--- src/rtl/pcileech_pkg.sv ---
// Shared definitions for the FT601 receive-side word decoder: header field
// layout, channel type codes and the decoder state encoding.
package pcileech_pkg;

  localparam logic [7:0] MAGIC    = 8'h77;
  localparam logic [1:0] TYPE_CFG = 2'b00;
  localparam logic [1:0] TYPE_TLP = 2'b11;

  // Header DW layout: [7:0] magic, [9:8] type, [10] last, rest passed through.
  localparam int HDR_MAGIC_LSB = 0;
  localparam int HDR_MAGIC_W   = 8;
  localparam int HDR_TYPE_LSB  = 8;
  localparam int HDR_TYPE_W    = 2;
  localparam int HDR_LAST_BIT  = 10;

  typedef enum logic [1:0] {
    S_HDR  = 2'd0,
    S_DATA = 2'd1,
    S_SKIP = 2'd2
  } rx_state_t;

  function automatic logic [7:0] hdr_magic(input logic [31:0] w);
    return w[HDR_MAGIC_LSB +: HDR_MAGIC_W];
  endfunction

  function automatic logic [1:0] hdr_type(input logic [31:0] w);
    return w[HDR_TYPE_LSB +: HDR_TYPE_W];
  endfunction

  function automatic logic hdr_last(input logic [31:0] w);
    return w[HDR_LAST_BIT];
  endfunction

endpackage

--- src/rtl/pcileech_out_slot.sv ---
// Single-entry 64-bit output register for one PCIe controller channel,
// with a synchronous flush that drops the buffered word.
module pcileech_out_slot (
  input  logic        clk,
  input  logic        rst,
  input  logic        flush,
  input  logic        push,
  input  logic [63:0] push_data,
  output logic        valid,
  output logic [63:0] data,
  input  logic        ready,
  output logic        free
);

  logic        valid_q;
  logic [63:0] data_q;

  // valid/ready: a word transfers on a cycle where valid && ready; data is
  // held stable while valid && !ready. push is only issued while free, so a
  // push in the same cycle as a pop replaces the departing word losslessly.
  assign free  = !valid_q || ready;
  assign valid = valid_q;
  assign data  = data_q;

  always_ff @(posedge clk or posedge rst) begin
    if (rst) begin
      valid_q <= 1'b0;
      data_q  <= '0;
    end else if (flush) begin
      valid_q <= 1'b0;
    end else if (push) begin
      valid_q <= 1'b1;
      data_q  <= push_data;
    end else if (ready) begin
      valid_q <= 1'b0;
    end
  end

endmodule

--- src/rtl/pcileech_fifo_rx_demux.sv ---
// Pairs FT601 receive words into {data, header} 64-bit words and routes them
// to the TLP or cfg channel. Diagnostic counters exist only with PCILEECH_RX_DIAG_EN.
module pcileech_fifo_rx_demux
  import pcileech_pkg::*;
#(
  parameter int CNT_W = 16
) (
  input  logic             user_clk,
  input  logic             user_reset,
  input  logic             flush,
  input  logic [31:0]      in_data,
  input  logic             in_valid,
  output logic             in_ready,
  output logic [63:0]      tlp_data,
  output logic             tlp_valid,
  input  logic             tlp_ready,
  output logic [63:0]      cfg_data,
  output logic             cfg_valid,
  input  logic             cfg_ready,
  output logic [CNT_W-1:0] bad_magic_cnt,
  output logic [CNT_W-1:0] bad_type_cnt,
  output logic [1:0]       dbg_state
);

  rx_state_t   state, state_nxt;
  logic [31:0] hdr_q;
  logic        sel_tlp_q;

  logic        accept;
  logic        good_magic;
  logic        known_type;
  logic        tlp_free, cfg_free, sel_free;
  logic        tlp_push, cfg_push;
  logic [63:0] push_data;

  assign good_magic = (hdr_magic(in_data) == MAGIC);
  assign known_type = (hdr_type(in_data) == TYPE_CFG) || (hdr_type(in_data) == TYPE_TLP);
  assign sel_free   = sel_tlp_q ? tlp_free : cfg_free;

  // Only the pending data DW waits on its channel; headers and skipped words always flow.
  assign in_ready   = !flush && ((state != S_DATA) || sel_free);
  assign accept     = in_valid && in_ready;
  assign push_data  = {in_data, hdr_q};
  assign dbg_state  = state;

  always_ff @(posedge user_clk or posedge user_reset) begin
    if (user_reset) begin
      state <= S_HDR;
    end else if (flush) begin
      state <= S_HDR;
    end else begin
      state <= state_nxt;
    end
  end

  always_comb begin
    state_nxt = state;
    if (accept) begin
      case (state)
        S_HDR: begin
          if (!good_magic)     state_nxt = S_HDR;
          else if (known_type) state_nxt = S_DATA;
          else                 state_nxt = S_SKIP;
        end
        S_DATA:  state_nxt = S_HDR;
        S_SKIP:  state_nxt = S_HDR;
        default: state_nxt = S_HDR;
      endcase
    end
  end

  always_comb begin
    tlp_push = 1'b0;
    cfg_push = 1'b0;
    if (accept && (state == S_DATA)) begin
      tlp_push = sel_tlp_q;
      cfg_push = !sel_tlp_q;
    end
  end

  // A flushed header is simply abandoned; the state returning to S_HDR makes it dead.
  always_ff @(posedge user_clk or posedge user_reset) begin
    if (user_reset) begin
      hdr_q     <= '0;
      sel_tlp_q <= 1'b0;
    end else if (accept && (state == S_HDR) && good_magic && known_type) begin
      hdr_q     <= in_data;
      sel_tlp_q <= (hdr_type(in_data) == TYPE_TLP);
    end
  end

  pcileech_out_slot u_tlp_slot (
    .clk       (user_clk),
    .rst       (user_reset),
    .flush     (flush),
    .push      (tlp_push),
    .push_data (push_data),
    .valid     (tlp_valid),
    .data      (tlp_data),
    .ready     (tlp_ready),
    .free      (tlp_free)
  );

  pcileech_out_slot u_cfg_slot (
    .clk       (user_clk),
    .rst       (user_reset),
    .flush     (flush),
    .push      (cfg_push),
    .push_data (push_data),
    .valid     (cfg_valid),
    .data      (cfg_data),
    .ready     (cfg_ready),
    .free      (cfg_free)
  );

`ifdef PCILEECH_RX_DIAG_EN
  logic [CNT_W-1:0] bad_magic_q, bad_type_q;
  logic             hdr_seen;

  assign hdr_seen = accept && (state == S_HDR);

  // Saturating counters: they stick at all-ones and only reset clears them.
  always_ff @(posedge user_clk or posedge user_reset) begin
    if (user_reset) begin
      bad_magic_q <= '0;
      bad_type_q  <= '0;
    end else begin
      if (hdr_seen && !good_magic && !(&bad_magic_q))
        bad_magic_q <= bad_magic_q + CNT_W'(1);
      if (hdr_seen && good_magic && !known_type && !(&bad_type_q))
        bad_type_q <= bad_type_q + CNT_W'(1);
    end
  end

  assign bad_magic_cnt = bad_magic_q;
  assign bad_type_cnt  = bad_type_q;
`else
  assign bad_magic_cnt = '0;
  assign bad_type_cnt  = '0;
`endif

endmodule

--- config.mk ---
export PLATFORM = asap7
export DESIGN_NAME = pcileech_fifo_rx_demux
export DESIGN_NICKNAME = d
export VERILOG_FILES = /design/src/rtl/pcileech_pkg.sv /design/src/rtl/pcileech_out_slot.sv /design/src/rtl/pcileech_fifo_rx_demux.sv
export SDC_FILE = /design/constraint.sdc
export NUM_CORES = 1
export LEC_CHECK = 0
export BUFFER_PORTS_ARGS = -buffer_cell BUFx2_ASAP7_75t_R
export CORE_ASPECT_RATIO = 1.1
export CORE_MARGIN = 2
export CORE_UTILIZATION = 50
export CORNER = TC
export DETAILED_ROUTE_END_ITERATION = 10
export MAX_ROUTING_LAYER = M5
export PLACE_DENSITY_LB_ADDON = 0.05
export SLEW_MARGIN = 40
export SYNTH_ARGS = -nofsm -noshare
export SYNTH_HDL_FRONTEND = slang
export SYNTH_SLANG_ARGS = --single-unit
--- constraint.sdc ---
# times in ps, capacitances in fF
create_clock -name user_clk -period 1795 [get_ports user_clk]
set_clock_uncertainty 15 [all_clocks]
set_input_delay 538.5 -clock user_clk [delete_from_list [all_inputs] [get_ports user_clk]]
set_output_delay 538.5 -clock user_clk [all_outputs]
set_load 5 [all_outputs]
==> results.md, run 1 <==
- Fmax achieved: slightly above 0.8 GHz
- Status: completed
- GRT Overall Usage: 0.113
- Vias: about 7,400
- Post-synth cell types: 26
- Synthesized flop and latch total: 165
- Root buffer cell: BUFx4
- CORE AREA: between 200 and 250 µm²
- WS Path Type: in2out
- Largest net degree at the start of global routing: 66
- Reg2reg start: sel_tlp_q
- Routed Antenna Nets: 0
- Hold Buf Count CTS: 0
- Worst R2R End: hdr_q[22]
- Vias per cell: around 6.2
- Internal power: between 100 and 150 µW
- HPWL after DPL: between 1500 and 2000 µm
- Min cycle time layout: around 1200 ps
- Prevailing post-synth register cell: DFFASRHQNx1
- Die width: between 15 and 20 µm
- Syn Area/Cell: 0.146 µm²
- N_diodes: 0
- Site row count: 56
- Number of CTS-inserted buffers: 17
- Hold WS: between 40 and 50 ps
- Unrepaired setup endpoints after global routing: no
- Worst reg2reg path depth: 5
- Vias in the first global route: just under 7,000
- Routed wire length: roughly 2500 µm
- Worst Path Arrival: about 660 ps
- Fin area: approximately 130 µm²
- Part of the power in registers: 0.370
- Max VDD drop: around 0.6 mV
- I/O pin total: between 200 and 250
- Hold path cells: 1
- Final #Nets: between 1,000 and 1,500
- Deepest clock path buffer count: 2
- Endpoints failing setup: 0
- Tcrit/Tclk final: 0.678
- Post-CTS Setup Repair Bufs: 0
- Non-filler cells, final: between 1,000 and 1,500
- Port Buf Inserts: 170
- Crit start category: primary input
- Placed cells: about 1,200
- Hold WC Path Type: reg2reg
- Sw Pwr: 64.0 µW
- Leakage power: 112 nW
- Clk slew on worst S/H paths: 18 ps
- Starting Density: 0.513
- Routed WL per cell: 2.09 µm
- Grt ovf: 0
- Gp weighted congestion: just under 0.6
- Die height: slightly below 20 µm
- Critical Path RT: 1242 ps
- CP Max Fanout: 3
- Drt pass-1 iters: 4
- Final Worst Setup Slack: 577 ps
- Hold Crit Endpoint: u_cfg_slot.data[4]
- Clk sinks: approximately 170
- Clock share of power: 0.493
- Post-synth ARST share: 1.00
- Placed Area: between 100 and 150 µm²
- Ys Warns: 1
- CP endpoint kind: primary output
- First-pass GRT wire length: approximately 3800 µm
- Die ar.: about 350 µm²
- Post-cts gate resize count: 0
- Post-synthesis sequential area ratio: 0.579
- Combinational power share: 0.137
- Final Max Slew Viols: 0
- DP Worst Slack: 577 ps
- R2R setup slack: about 1400 ps
- Setup TNS Final: 0 ps
- Min-delay src: u_cfg_slot.data[4]
- Switch share: 0.331
- Cells after Synth: around 740
- Clock Latency Late Sink: 85 ps
- Pwr Density: 1430 mW/mm²
- Fraction of layout cells with a size suffix above 1: 0.376
- Max cap viols: 0
- Final Hold Fails: 0
- Synth Cell Area: around 110 µm²
- Area growth, synth to finish: 24.8%
- Power, Total: 193 µW
- H-Tree Depth: 4
- Initial drt markers: between 200 and 250
- CTS tree: done
- DRC viols: 0
- Slew headroom: 0.426
- Final core occ: 0.640
- Worst slew pin tran: approximately 180 ps
==> power groups by stage <==
stage                     logic, mW  registers, mW  clock network (mW)
final                        0.0266         0.0715              0.0954
after CTS                    0.0262         0.0716              0.0961
after floorplan              0.0201         0.0734                   0
after global routing         0.0281         0.0716              0.0994
after detailed placement     0.0261         0.0733                   0
after global placement       0.0255         0.0733                   0
==> cell usage after synthesis, types with 2 or more instances <==
| master | n | area [µm²] |
|---|---|---|
| AND2x2 | 4 | 0.350 |
| AND3x1 | 10 | 0.875 |
| BUFx6f | 5 | 0.729 |
| OA211x2 | 2 | 0.233 |
| NOR2x1 | 3 | 0.262 |
| AND4x2 | 2 | 0.233 |
| OA21x2 | 145 | 14.8 |
| OR3x1 | 2 | 0.175 |
| INVx1 | 161 | 7.04 |
| AO21x1 | 79 | 6.91 |
| BUFx3 | 4 | 0.350 |
| OR2x2 | 29 | 2.54 |
| DFFASRHQNx1 | 165 | 62.5 |
| NAND2x1 | 44 | 3.85 |
| AOI21x1 | 11 | 1.28 |
| BUFx2 | 65 | 4.74 |
==> cell families after synthesis <==
kind of cell	Yosys count	synth area share
DFF	165	0.579
and+or+nand+nor	98	0.0820
xor gates and xnor gates	1	0.00149
other	2	0.000810
buffers and inverters	237	0.120
AOI/OAI and AO/OA	238	0.216
==> state kept, by name, indices dropped and copies added, names as in the netlist <==
signal and cells:
dbg_state 2, u_cfg_slot.valid 1, u_tlp_slot.data 64, u_tlp_slot.valid 1, u_cfg_slot.data 64, hdr_q 32, sel_tlp_q 1
==> routing by layer <==
metal,global-route usage,vias up,wire length [µm]
M1,-,2714,-
M2,0.187,4068,909
M3,0.168,448,1190
M4,0.0355,144,238
M5,0.0365,0,151
M6,-,0,0
M7,-,-,0
==> layout by cell type, fill, tap and decap left out, types with 11 or more instances in the layout <==
cell,instances
BUFx2,170
DFFASRHQNx1,165
TIEHIx1,165
INVx1,160
OA21x2,145
AO21x1,79
NAND2x1,44
TIELOx1,32
OR2x2,29
BUFx10,18
AOI21x1,11
==> layout make-up <==
type	instances	area, µm²
inverter	163	7.23
tap	112	3.27
sequential	165	62.5
clock inverter	11	1.50
clock buffer	21	4.13
timing repair buffer	186	15.2
multi-input combinational	337	32.4
fill	1283	75.8
tie	197	8.62
==> worst max-delay path, cell delays in order <==
cell and delay (ps):
BUFx2 18, OA21x2 24, OR3x1 31, OA21x2 25
BUFx2 27
==> how the worst max path moves through the flow <==
| stage | to | cells past startpoint | from |
|---|---|---|---|
| after floorplan | in_ready | 3 | cfg_ready |
| after global placement | in_ready | 5 | cfg_ready |
| after detailed placement | in_ready | 5 | cfg_ready |
| after CTS | in_ready | 5 | cfg_ready |
| after global routing | in_ready | 5 | cfg_ready |
| final | in_ready | 5 | cfg_ready |
Power figures use the tool's default switching activity.
==> run 2, diff against run 1 <==
Settings changed: ABC_AREA set to 1.
Clock period 1795 ps to 1203 ps, I/O delays scaled along.
==> run 2 against run 1 <==
Effect of this change:
- final cell count grew 16%
- clock power grew 53%
- total power grew 34%
- sequential share of layout area shrank 8.5 points
- critical endpoint unchanged
- critical path depth grew 1
==> results.md, run 2 <==
- Status: completed
- Switch share: 0.320 (-0.0110)
- Vias per cell: 6.31 (+2.0%)
- Final #Nets: 1,283 (+16%)
- Post-CTS Setup Repair Bufs: 0 (unchanged)
- M3 wire length: 1260 µm (+6.1%)
- Post-synthesis sequential area ratio: 0.462 (-0.117)
- Routed Antenna Nets: 0 (unchanged)
- Initial drt markers: 136 (-34%)
- Compound-Gate Fraction of Synth Area: 0.162 (-0.0542)
- Worst Path Arrival: 473 ps (-191 ps)
- Worst reg2reg path depth: 11 (+6)
- Syn Area/Cell: 0.145 µm² (-0.17%)
- M2 Routed Length: 1170 µm (+28%)
- Grt ovf: 0 (unchanged)
- Routed wl M4: 300 µm (+26%)
- Post-synth ARST share: 1.00 (unchanged)
- Top Metal Used: M5
- Gp weighted congestion: 0.606 (+2.9%)
- H-Tree Depth: 4 (unchanged)
- Commonest cells after routing, fill and taps aside: INVx1, OAI21x1, BUFx2
- Internal power: 176 µW (+36%)
- CP Max Fanout: 3 (unchanged)
- Power, Total: 259 µW (+34%)
- Synth Cell Area: 135 µm² (+25%)
- I/O pin total: 203 (unchanged)
- Die width: 19.7 µm (+9.3%)
- Setup TNS Final: 0 ps (unchanged)
- Unrepaired setup endpoints after global routing: no
- Tcrit/Tclk final: 0.706
- CTS tree: done
- Hold WC Path Type: reg2reg
- Top-count cell post-synth: INVx1
- Number of CTS-inserted buffers: 17 (unchanged)
- Site row count: 63 (+13%)
- Combinational power share: 0.090 (-0.047)
- Endpoints failing setup: 0 (unchanged)
- Sw Pwr: 82.8 µW (+29%)
- Largest family of logic cells by synthesized area: simple AND/OR/NAND/NOR gates
- Vias in the first global route: 7,914 (+16%)
- Reg2reg start: sel_tlp_q
- Die height: 21.3 µm (+9.5%)
- Worst slew pin tran: 189 ps (+4.95 ps)
- First-pass GRT wire length: 4420 µm (+15%)
- GRT Overall Usage: 0.107 (-0.00625)
- Leakage power: 130 nW (+16%)
- Part of the power in registers: 0.346 (-0.024)
- Routed wire length: 2840 µm (+14%)
- Simple-gate share of the synthesized area: 0.254 (+0.172)
- Fmax achieved: roughly 1.2 GHz
- Post-synth cell types: 23 (-12%)
- Clk sinks: 165 (unchanged)
- Pwr Density: 1570 mW/mm² (+9.2%)
- Top post-synthesis cells by area: DFFASRHQNx1, OAI21x1, NAND3x1, NAND2x1, INVx1
- Cells after Synth: 931 (+26%)
- Cell type with the largest total area after synthesis: DFFASRHQNx1
- Adder-cell share of the synthesized area: 0 (unchanged)
- Clock Latency Late Sink: 85 ps (about the same)
- Drt pass-1 iters: 3 (-1)
- CP endpoint kind: primary output
- Largest net degree at the start of global routing: 102 (+55%)
- Min cycle time layout: 849 ps
- Post-synth top area share: 0.462 (-0.117)
- WS Path Type: in2out
- DRC viols: 0 (unchanged)
- Final Max Slew Viols: 0 (unchanged)
- Ys Warns: 1 (unchanged)
- Root buffer cell: BUFx4
- Die ar.: 419 µm² (+20%)
- XOR/XNOR share of the synthesized area: 0.00118 (-0.000301)
- Fraction of layout cells with a size suffix above 1: 0.193 (-0.183)
- Max VDD drop: 1.08 mV (+81%)
- Starting Density: 0.510 (-0.00240)
- Post-cts gate resize count: 0 (unchanged)
- HPWL after DPL: 1960 µm (+9.7%)
- Min-delay src: hdr_q[3]
- Final Hold Fails: 0 (unchanged)
- N_diodes: 0 (unchanged)
- Slew headroom: 0.411 (-0.0155)
- CORE AREA: 265 µm² (+26%)
- Worst setup startpoint: cfg_ready
- Area growth, synth to finish: 22.0%
- Most common cell after layout, fill and taps aside: INVx1
- Prevailing post-synth register cell: DFFASRHQNx1
- Hold Buf Count CTS: 0 (unchanged)
- Synth top cells by count: INVx1, OAI21x1, DFFASRHQNx1
- Clock share of power: 0.564 (+0.071)
- Port Buf Inserts: 170 (unchanged)
- Deepest clock path buffer count: 2 (unchanged)
- Synthesized flop and latch total: 165 (unchanged)
- R2R setup slack: 662 ps (-720 ps)
- Worst R2R End: u_cfg_slot.data[53]
- Max cap viols: 0 (unchanged)
- Routed WL per cell: 2.06 µm (-1.5%)
- Vias: 8,729 (+18%)
- Critical Path RT: 827 ps (-414 ps)
- Crit start category: primary input
- Clk slew on worst S/H paths: 16 ps (-2 ps)
- Fillcell total: 1,512 (+18%)
- Worst setup path endpoint: in_ready
-- run 2: changes by cell type after synthesis, sizes merged, moves of 2 or more --
| cell | previous run | this run |
|---|---|---|
| NAND3 | 0 | 130 |
| OR2 | 29 | 0 |
| OA211 | 2 | 0 |
| INV | 163 | 196 |
| AOI21 | 11 | 2 |
| OAI21 | 0 | 180 |
| OA21 | 145 | 1 |
| NAND2 | 45 | 136 |
| AO21 | 79 | 7 |
| BUF | 74 | 97 |
| AND3 | 11 | 0 |
| NOR2 | 3 | 8 |
| AND4 | 3 | 0 |
-- run 2: metal layers --
layer | up-vias | GRT usage
M7 | - | -
M6 | 0 | -
M5 | 0 | 0.0236
M4 | 118 | 0.0387
M3 | 459 | 0.144
M2 | 4890 | 0.200
M1 | 3262 | -
-- run 2: logic make-up after synthesis --
group,after synthesis
other cells,2
simple gates,280
buf+inv,293
flops,165
compound gates,190
xor+xnor,1
-- run 2: how the worst min path moves through the flow --
stage	to	cells after the start
detailed placement	hdr_q[3]	1
global route	hdr_q[7]	1
floorplan	hdr_q[3]	1
CTS	hdr_q[3]	1
global placement	hdr_q[3]	1
finish	hdr_q[3]	1
-- run 2: cell type report --
cell class / count / area, µm² / area share
repair buffers: 197 / 19.5 / 0.118
clock inverters: 7 / 1.08 / 0.00653
well taps: 126 / 3.67 / 0.0222
multi-input cells: 471 / 56.4 / 0.342
clock buffers: 24 / 4.64 / 0.0281
flip-flops and latches: 165 / 62.5 / 0.379
inverters: 196 / 8.75 / 0.0530
tie cells: 197 / 8.62 / 0.0522
-- run 2: power groups by stage --
stage / logic [mW] / registers [mW] / clock network, mW
2_1_floorplan: 0.0175 / 0.0919 / 0
3_3_place_gp: 0.0214 / 0.0920 / 0
3_5_place_dp: 0.0215 / 0.0919 / 0
4_1_cts: 0.0216 / 0.0896 / 0.148
5_1_grt: 0.0248 / 0.0894 / 0.153
6_report: 0.0234 / 0.0895 / 0.146
-- run 2: worst max-delay path, cell delays in order --
cell     delay [ps]
BUFx2            17
OAI21x1          13
NAND2x1          12
OAI21x1          26
INVx1            13
BUFx2            29
-- run 2: through the flow --
step,utilization,hold slack (ps),instance area (µm²),setup WS [ps],std cells
floorplan,-,42.1,144,378,1126
global placement,0.578,44.7,153,352,1333
detailed placement,0.584,47.1,155,354,1339
CTS,0.606,47.2,161,354,1370
global route,0.622,47.4,165,350,1383
finish,0.622,45.8,165,354,1383
==> run 3, diff against run 2 <==
Settings changed: ABC_AREA 1 to 0, CORE_UTILIZATION 50 to 49.
Clock period 1203 ps to 778 ps, I/O delays scaled along.
==> run 3 against run 2 <==
Effect of this change:
- non-clock buffer count fell by 11
- via count is 15% lower
- global-route usage increased by 0.37 points
- cell area is 18% lower
- first-iteration DRC count is 11% higher
- final cell count is 14% lower
- total power is 70% higher
- critical path depth is 1 lower
- critical path type unchanged
- critical endpoint unchanged
- largest power group unchanged
==> results.md, run 3 (synthesized netlist as in run 1, its figures left out) <==
- Worst path buffer plus inverter count: 2 (-1)
- Placed cells: 1,158 (-14%)
- CP peak stage delay: 31 ps (+2 ps)
- CTS tree: done
- Number of CTS-inserted buffers: 17 (unchanged)
- Hold path cells: 1 (unchanged)
- Fraction of layout cells with a size suffix above 1: 0.376 (+0.183)
- Fmax achieved: roughly 1.6 GHz
- Part of the power in registers: 0.374 (+0.028)
- Post-cts gate resize count: 0 (unchanged)
- Hold Crit Endpoint: u_cfg_slot.data[2]
- Crit start category: primary input
- Die ar.: 355 µm² (-15%)
- Pwr Density: 3270 mW/mm² (+110%)
- Worst Path Arrival: 359 ps (-114 ps)
- Initial drt markers: 151 (+11%)
- Slowest library cell on the worst path: OR3x1
- Hold Buf Count CTS: 0 (unchanged)
- Clock share of power: 0.488 (-0.076)
- Routing usage on M2: 0.181 (-0.0189)
- Root buffer cell: BUFx4
- GRT Max-Usage Layer: M2
- I/O pin total: 203 (unchanged)
- Grt ovf: 0 (unchanged)
- Worst slew pin tran: 189 ps (-0.0398 ps)
- Vias per cell: 6.19 (-2.0%)
- CP Max Fanout: 3 (unchanged)
- H-Tree Depth: 4 (unchanged)
- Vias in the first global route: 6,929 (-12%)
- Cell Chain, Critical Path: BUFx2 > OA21x2 > OR3x1 > OA21x2 > BUFx2
- GRT Overall Usage: 0.110 (+0.00368)
- Routed WL per cell: 2.07 µm (+0.80%)
- Clk sinks: 165 (unchanged)
- Routed wire length: 2480 µm (-13%)
- Max cap viols: 0 (unchanged)
- Deepest clock path buffer count: 2 (unchanged)
- Critical Path RT: 530 ps (-297 ps)
- WS Path Type: in2out
- Fin area: 135 µm² (-18%)
- Commonest cells after routing, fill and taps aside: BUFx2, DFFASRHQNx1, TIEHIx1
- Min cycle time layout: between 600 and 700 ps
- Most common cell after layout, fill and taps aside: BUFx2
- Switch share: 0.333 (+0.0133)
- Port Buf Inserts: 170 (unchanged)
- Routed Antenna Nets: 0 (unchanged)
- M4 Track Usage GR: 0.0390 (+0.000247)
- Slew headroom: 0.411 (about the same)
- HPWL after DPL: 1780 µm (-9.1%)
- Internal power: 294 µW (+67%)
- Placed Area: 128 µm² (-17%)
- Tcrit/Tclk final: 0.780
- Starting Density: 0.498 (-0.0124)
- Worst reg2reg path depth: 5 (-6)
- Area growth, synth to finish: 24.9%
- First-pass GRT wire length: 3820 µm (-14%)
- R2R setup slack: 371 ps (-291 ps)
- Sw Pwr: 147 µW (+78%)
- Largest net degree at the start of global routing: 76 (-25%)
- Leakage power: 112 nW (-13%)
- CP delay by family, top: compound AO/OA/AOI/OAI gates
- Min-delay src: u_cfg_slot.data[2]
- Clock Latency Late Sink: 85 ps (about the same)
- Worst R2R End: hdr_q[26]
- CP endpoint kind: primary output
- Die width: 18.2 µm (-7.8%)
- CORE AREA: 217 µm² (-18%)
- Final Hold Fails: 0 (unchanged)
- Gp weighted congestion: 0.597 (-1.6%)
- Max VDD drop: 1.76 mV (+62%)
- Reg2reg start: sel_tlp_q
- Endpoints failing setup: 0 (unchanged)
- Setup TNS Final: 0 ps (unchanged)
- Die height: 19.6 µm (-8.0%)
- N_diodes: 0 (unchanged)
- Site row count: 57 (-9.5%)
- Final Max Slew Viols: 0 (unchanged)
- Combinational power share: 0.138 (+0.048)
- DRC viols: 0 (unchanged)
- Status: completed
- Clk slew on worst S/H paths: 19 ps (+2 ps)
- Unrepaired setup endpoints after global routing: no
- Post-CTS Setup Repair Bufs: 0 (unchanged)
- Drt pass-1 iters: 4 (+1)
- Final #Nets: 1,105 (-14%)
- Vias: 7,385 (-15%)
- Non-filler cells, final: 1,194 (-14%)
- Hold WC Path Type: reg2reg
- M3 usage: 0.168 (+0.0240)
run 3: area by class of cell:
| cell class | instances | area, µm² |
|---|---|---|
| clock inverter | 12 | 1.53 |
| timing repair buffer | 186 | 15.3 |
| multi-input combinational | 337 | 32.4 |
| fill | 1234 | 82.1 |
| clock buffer | 20 | 3.95 |
| inverter | 163 | 7.22 |
| tie | 197 | 8.62 |
| sequential | 165 | 62.5 |
| tap | 114 | 3.32 |
run 3: power groups by stage:
| stage | clock [mW] | sequential [mW] | combinational, mW |
|---|---|---|---|
| after detailed placement | 0 | 0.169 | 0.0599 |
| after floorplan | 0 | 0.169 | 0.0464 |
| final | 0.215 | 0.165 | 0.0608 |
| after CTS | 0.217 | 0.165 | 0.0601 |
| after global placement | 0 | 0.169 | 0.0589 |
| after global routing | 0.225 | 0.165 | 0.0644 |
run 3: worst max-delay path by stage:
stage | startpoint | endpoint | slack, ps | cells past startpoint
2_1_floorplan | user_reset | dbg_state[0] | 80 | 1
3_3_place_gp | cfg_ready | in_ready | 172 | 5
3_5_place_dp | cfg_ready | in_ready | 171 | 5
4_1_cts | cfg_ready | in_ready | 171 | 5
5_1_grt | cfg_ready | in_ready | 169 | 5
6_report | cfg_ready | in_ready | 171 | 5
run 3: metrics by stage:
stage	hold WS, ps	power (mW)	util	setup slack, ps
after floorplan	41.1	0.216	-	80.5
final	42.6	0.441	0.622	171
after global routing	44.6	0.454	0.622	169
after global placement	43.1	0.228	0.587	172
after CTS	43.0	0.442	0.616	171
after detailed placement	43.5	0.229	0.591	171
run 3: worst register-to-register path: stages, from the launching register on:
cell         delay [ps]
DFFASRHQNx1          77
OA21x2               29
OR3x1                31
OA211x2              72
NAND2x2             107
OA21x2               54
run 3: routing by layer:
metal  wire (µm)  up-vias
M1             -     2714
M2           901     4079
M3          1160      454
M4           269      138
M5           145        0
M6             0        0
M7             0        -
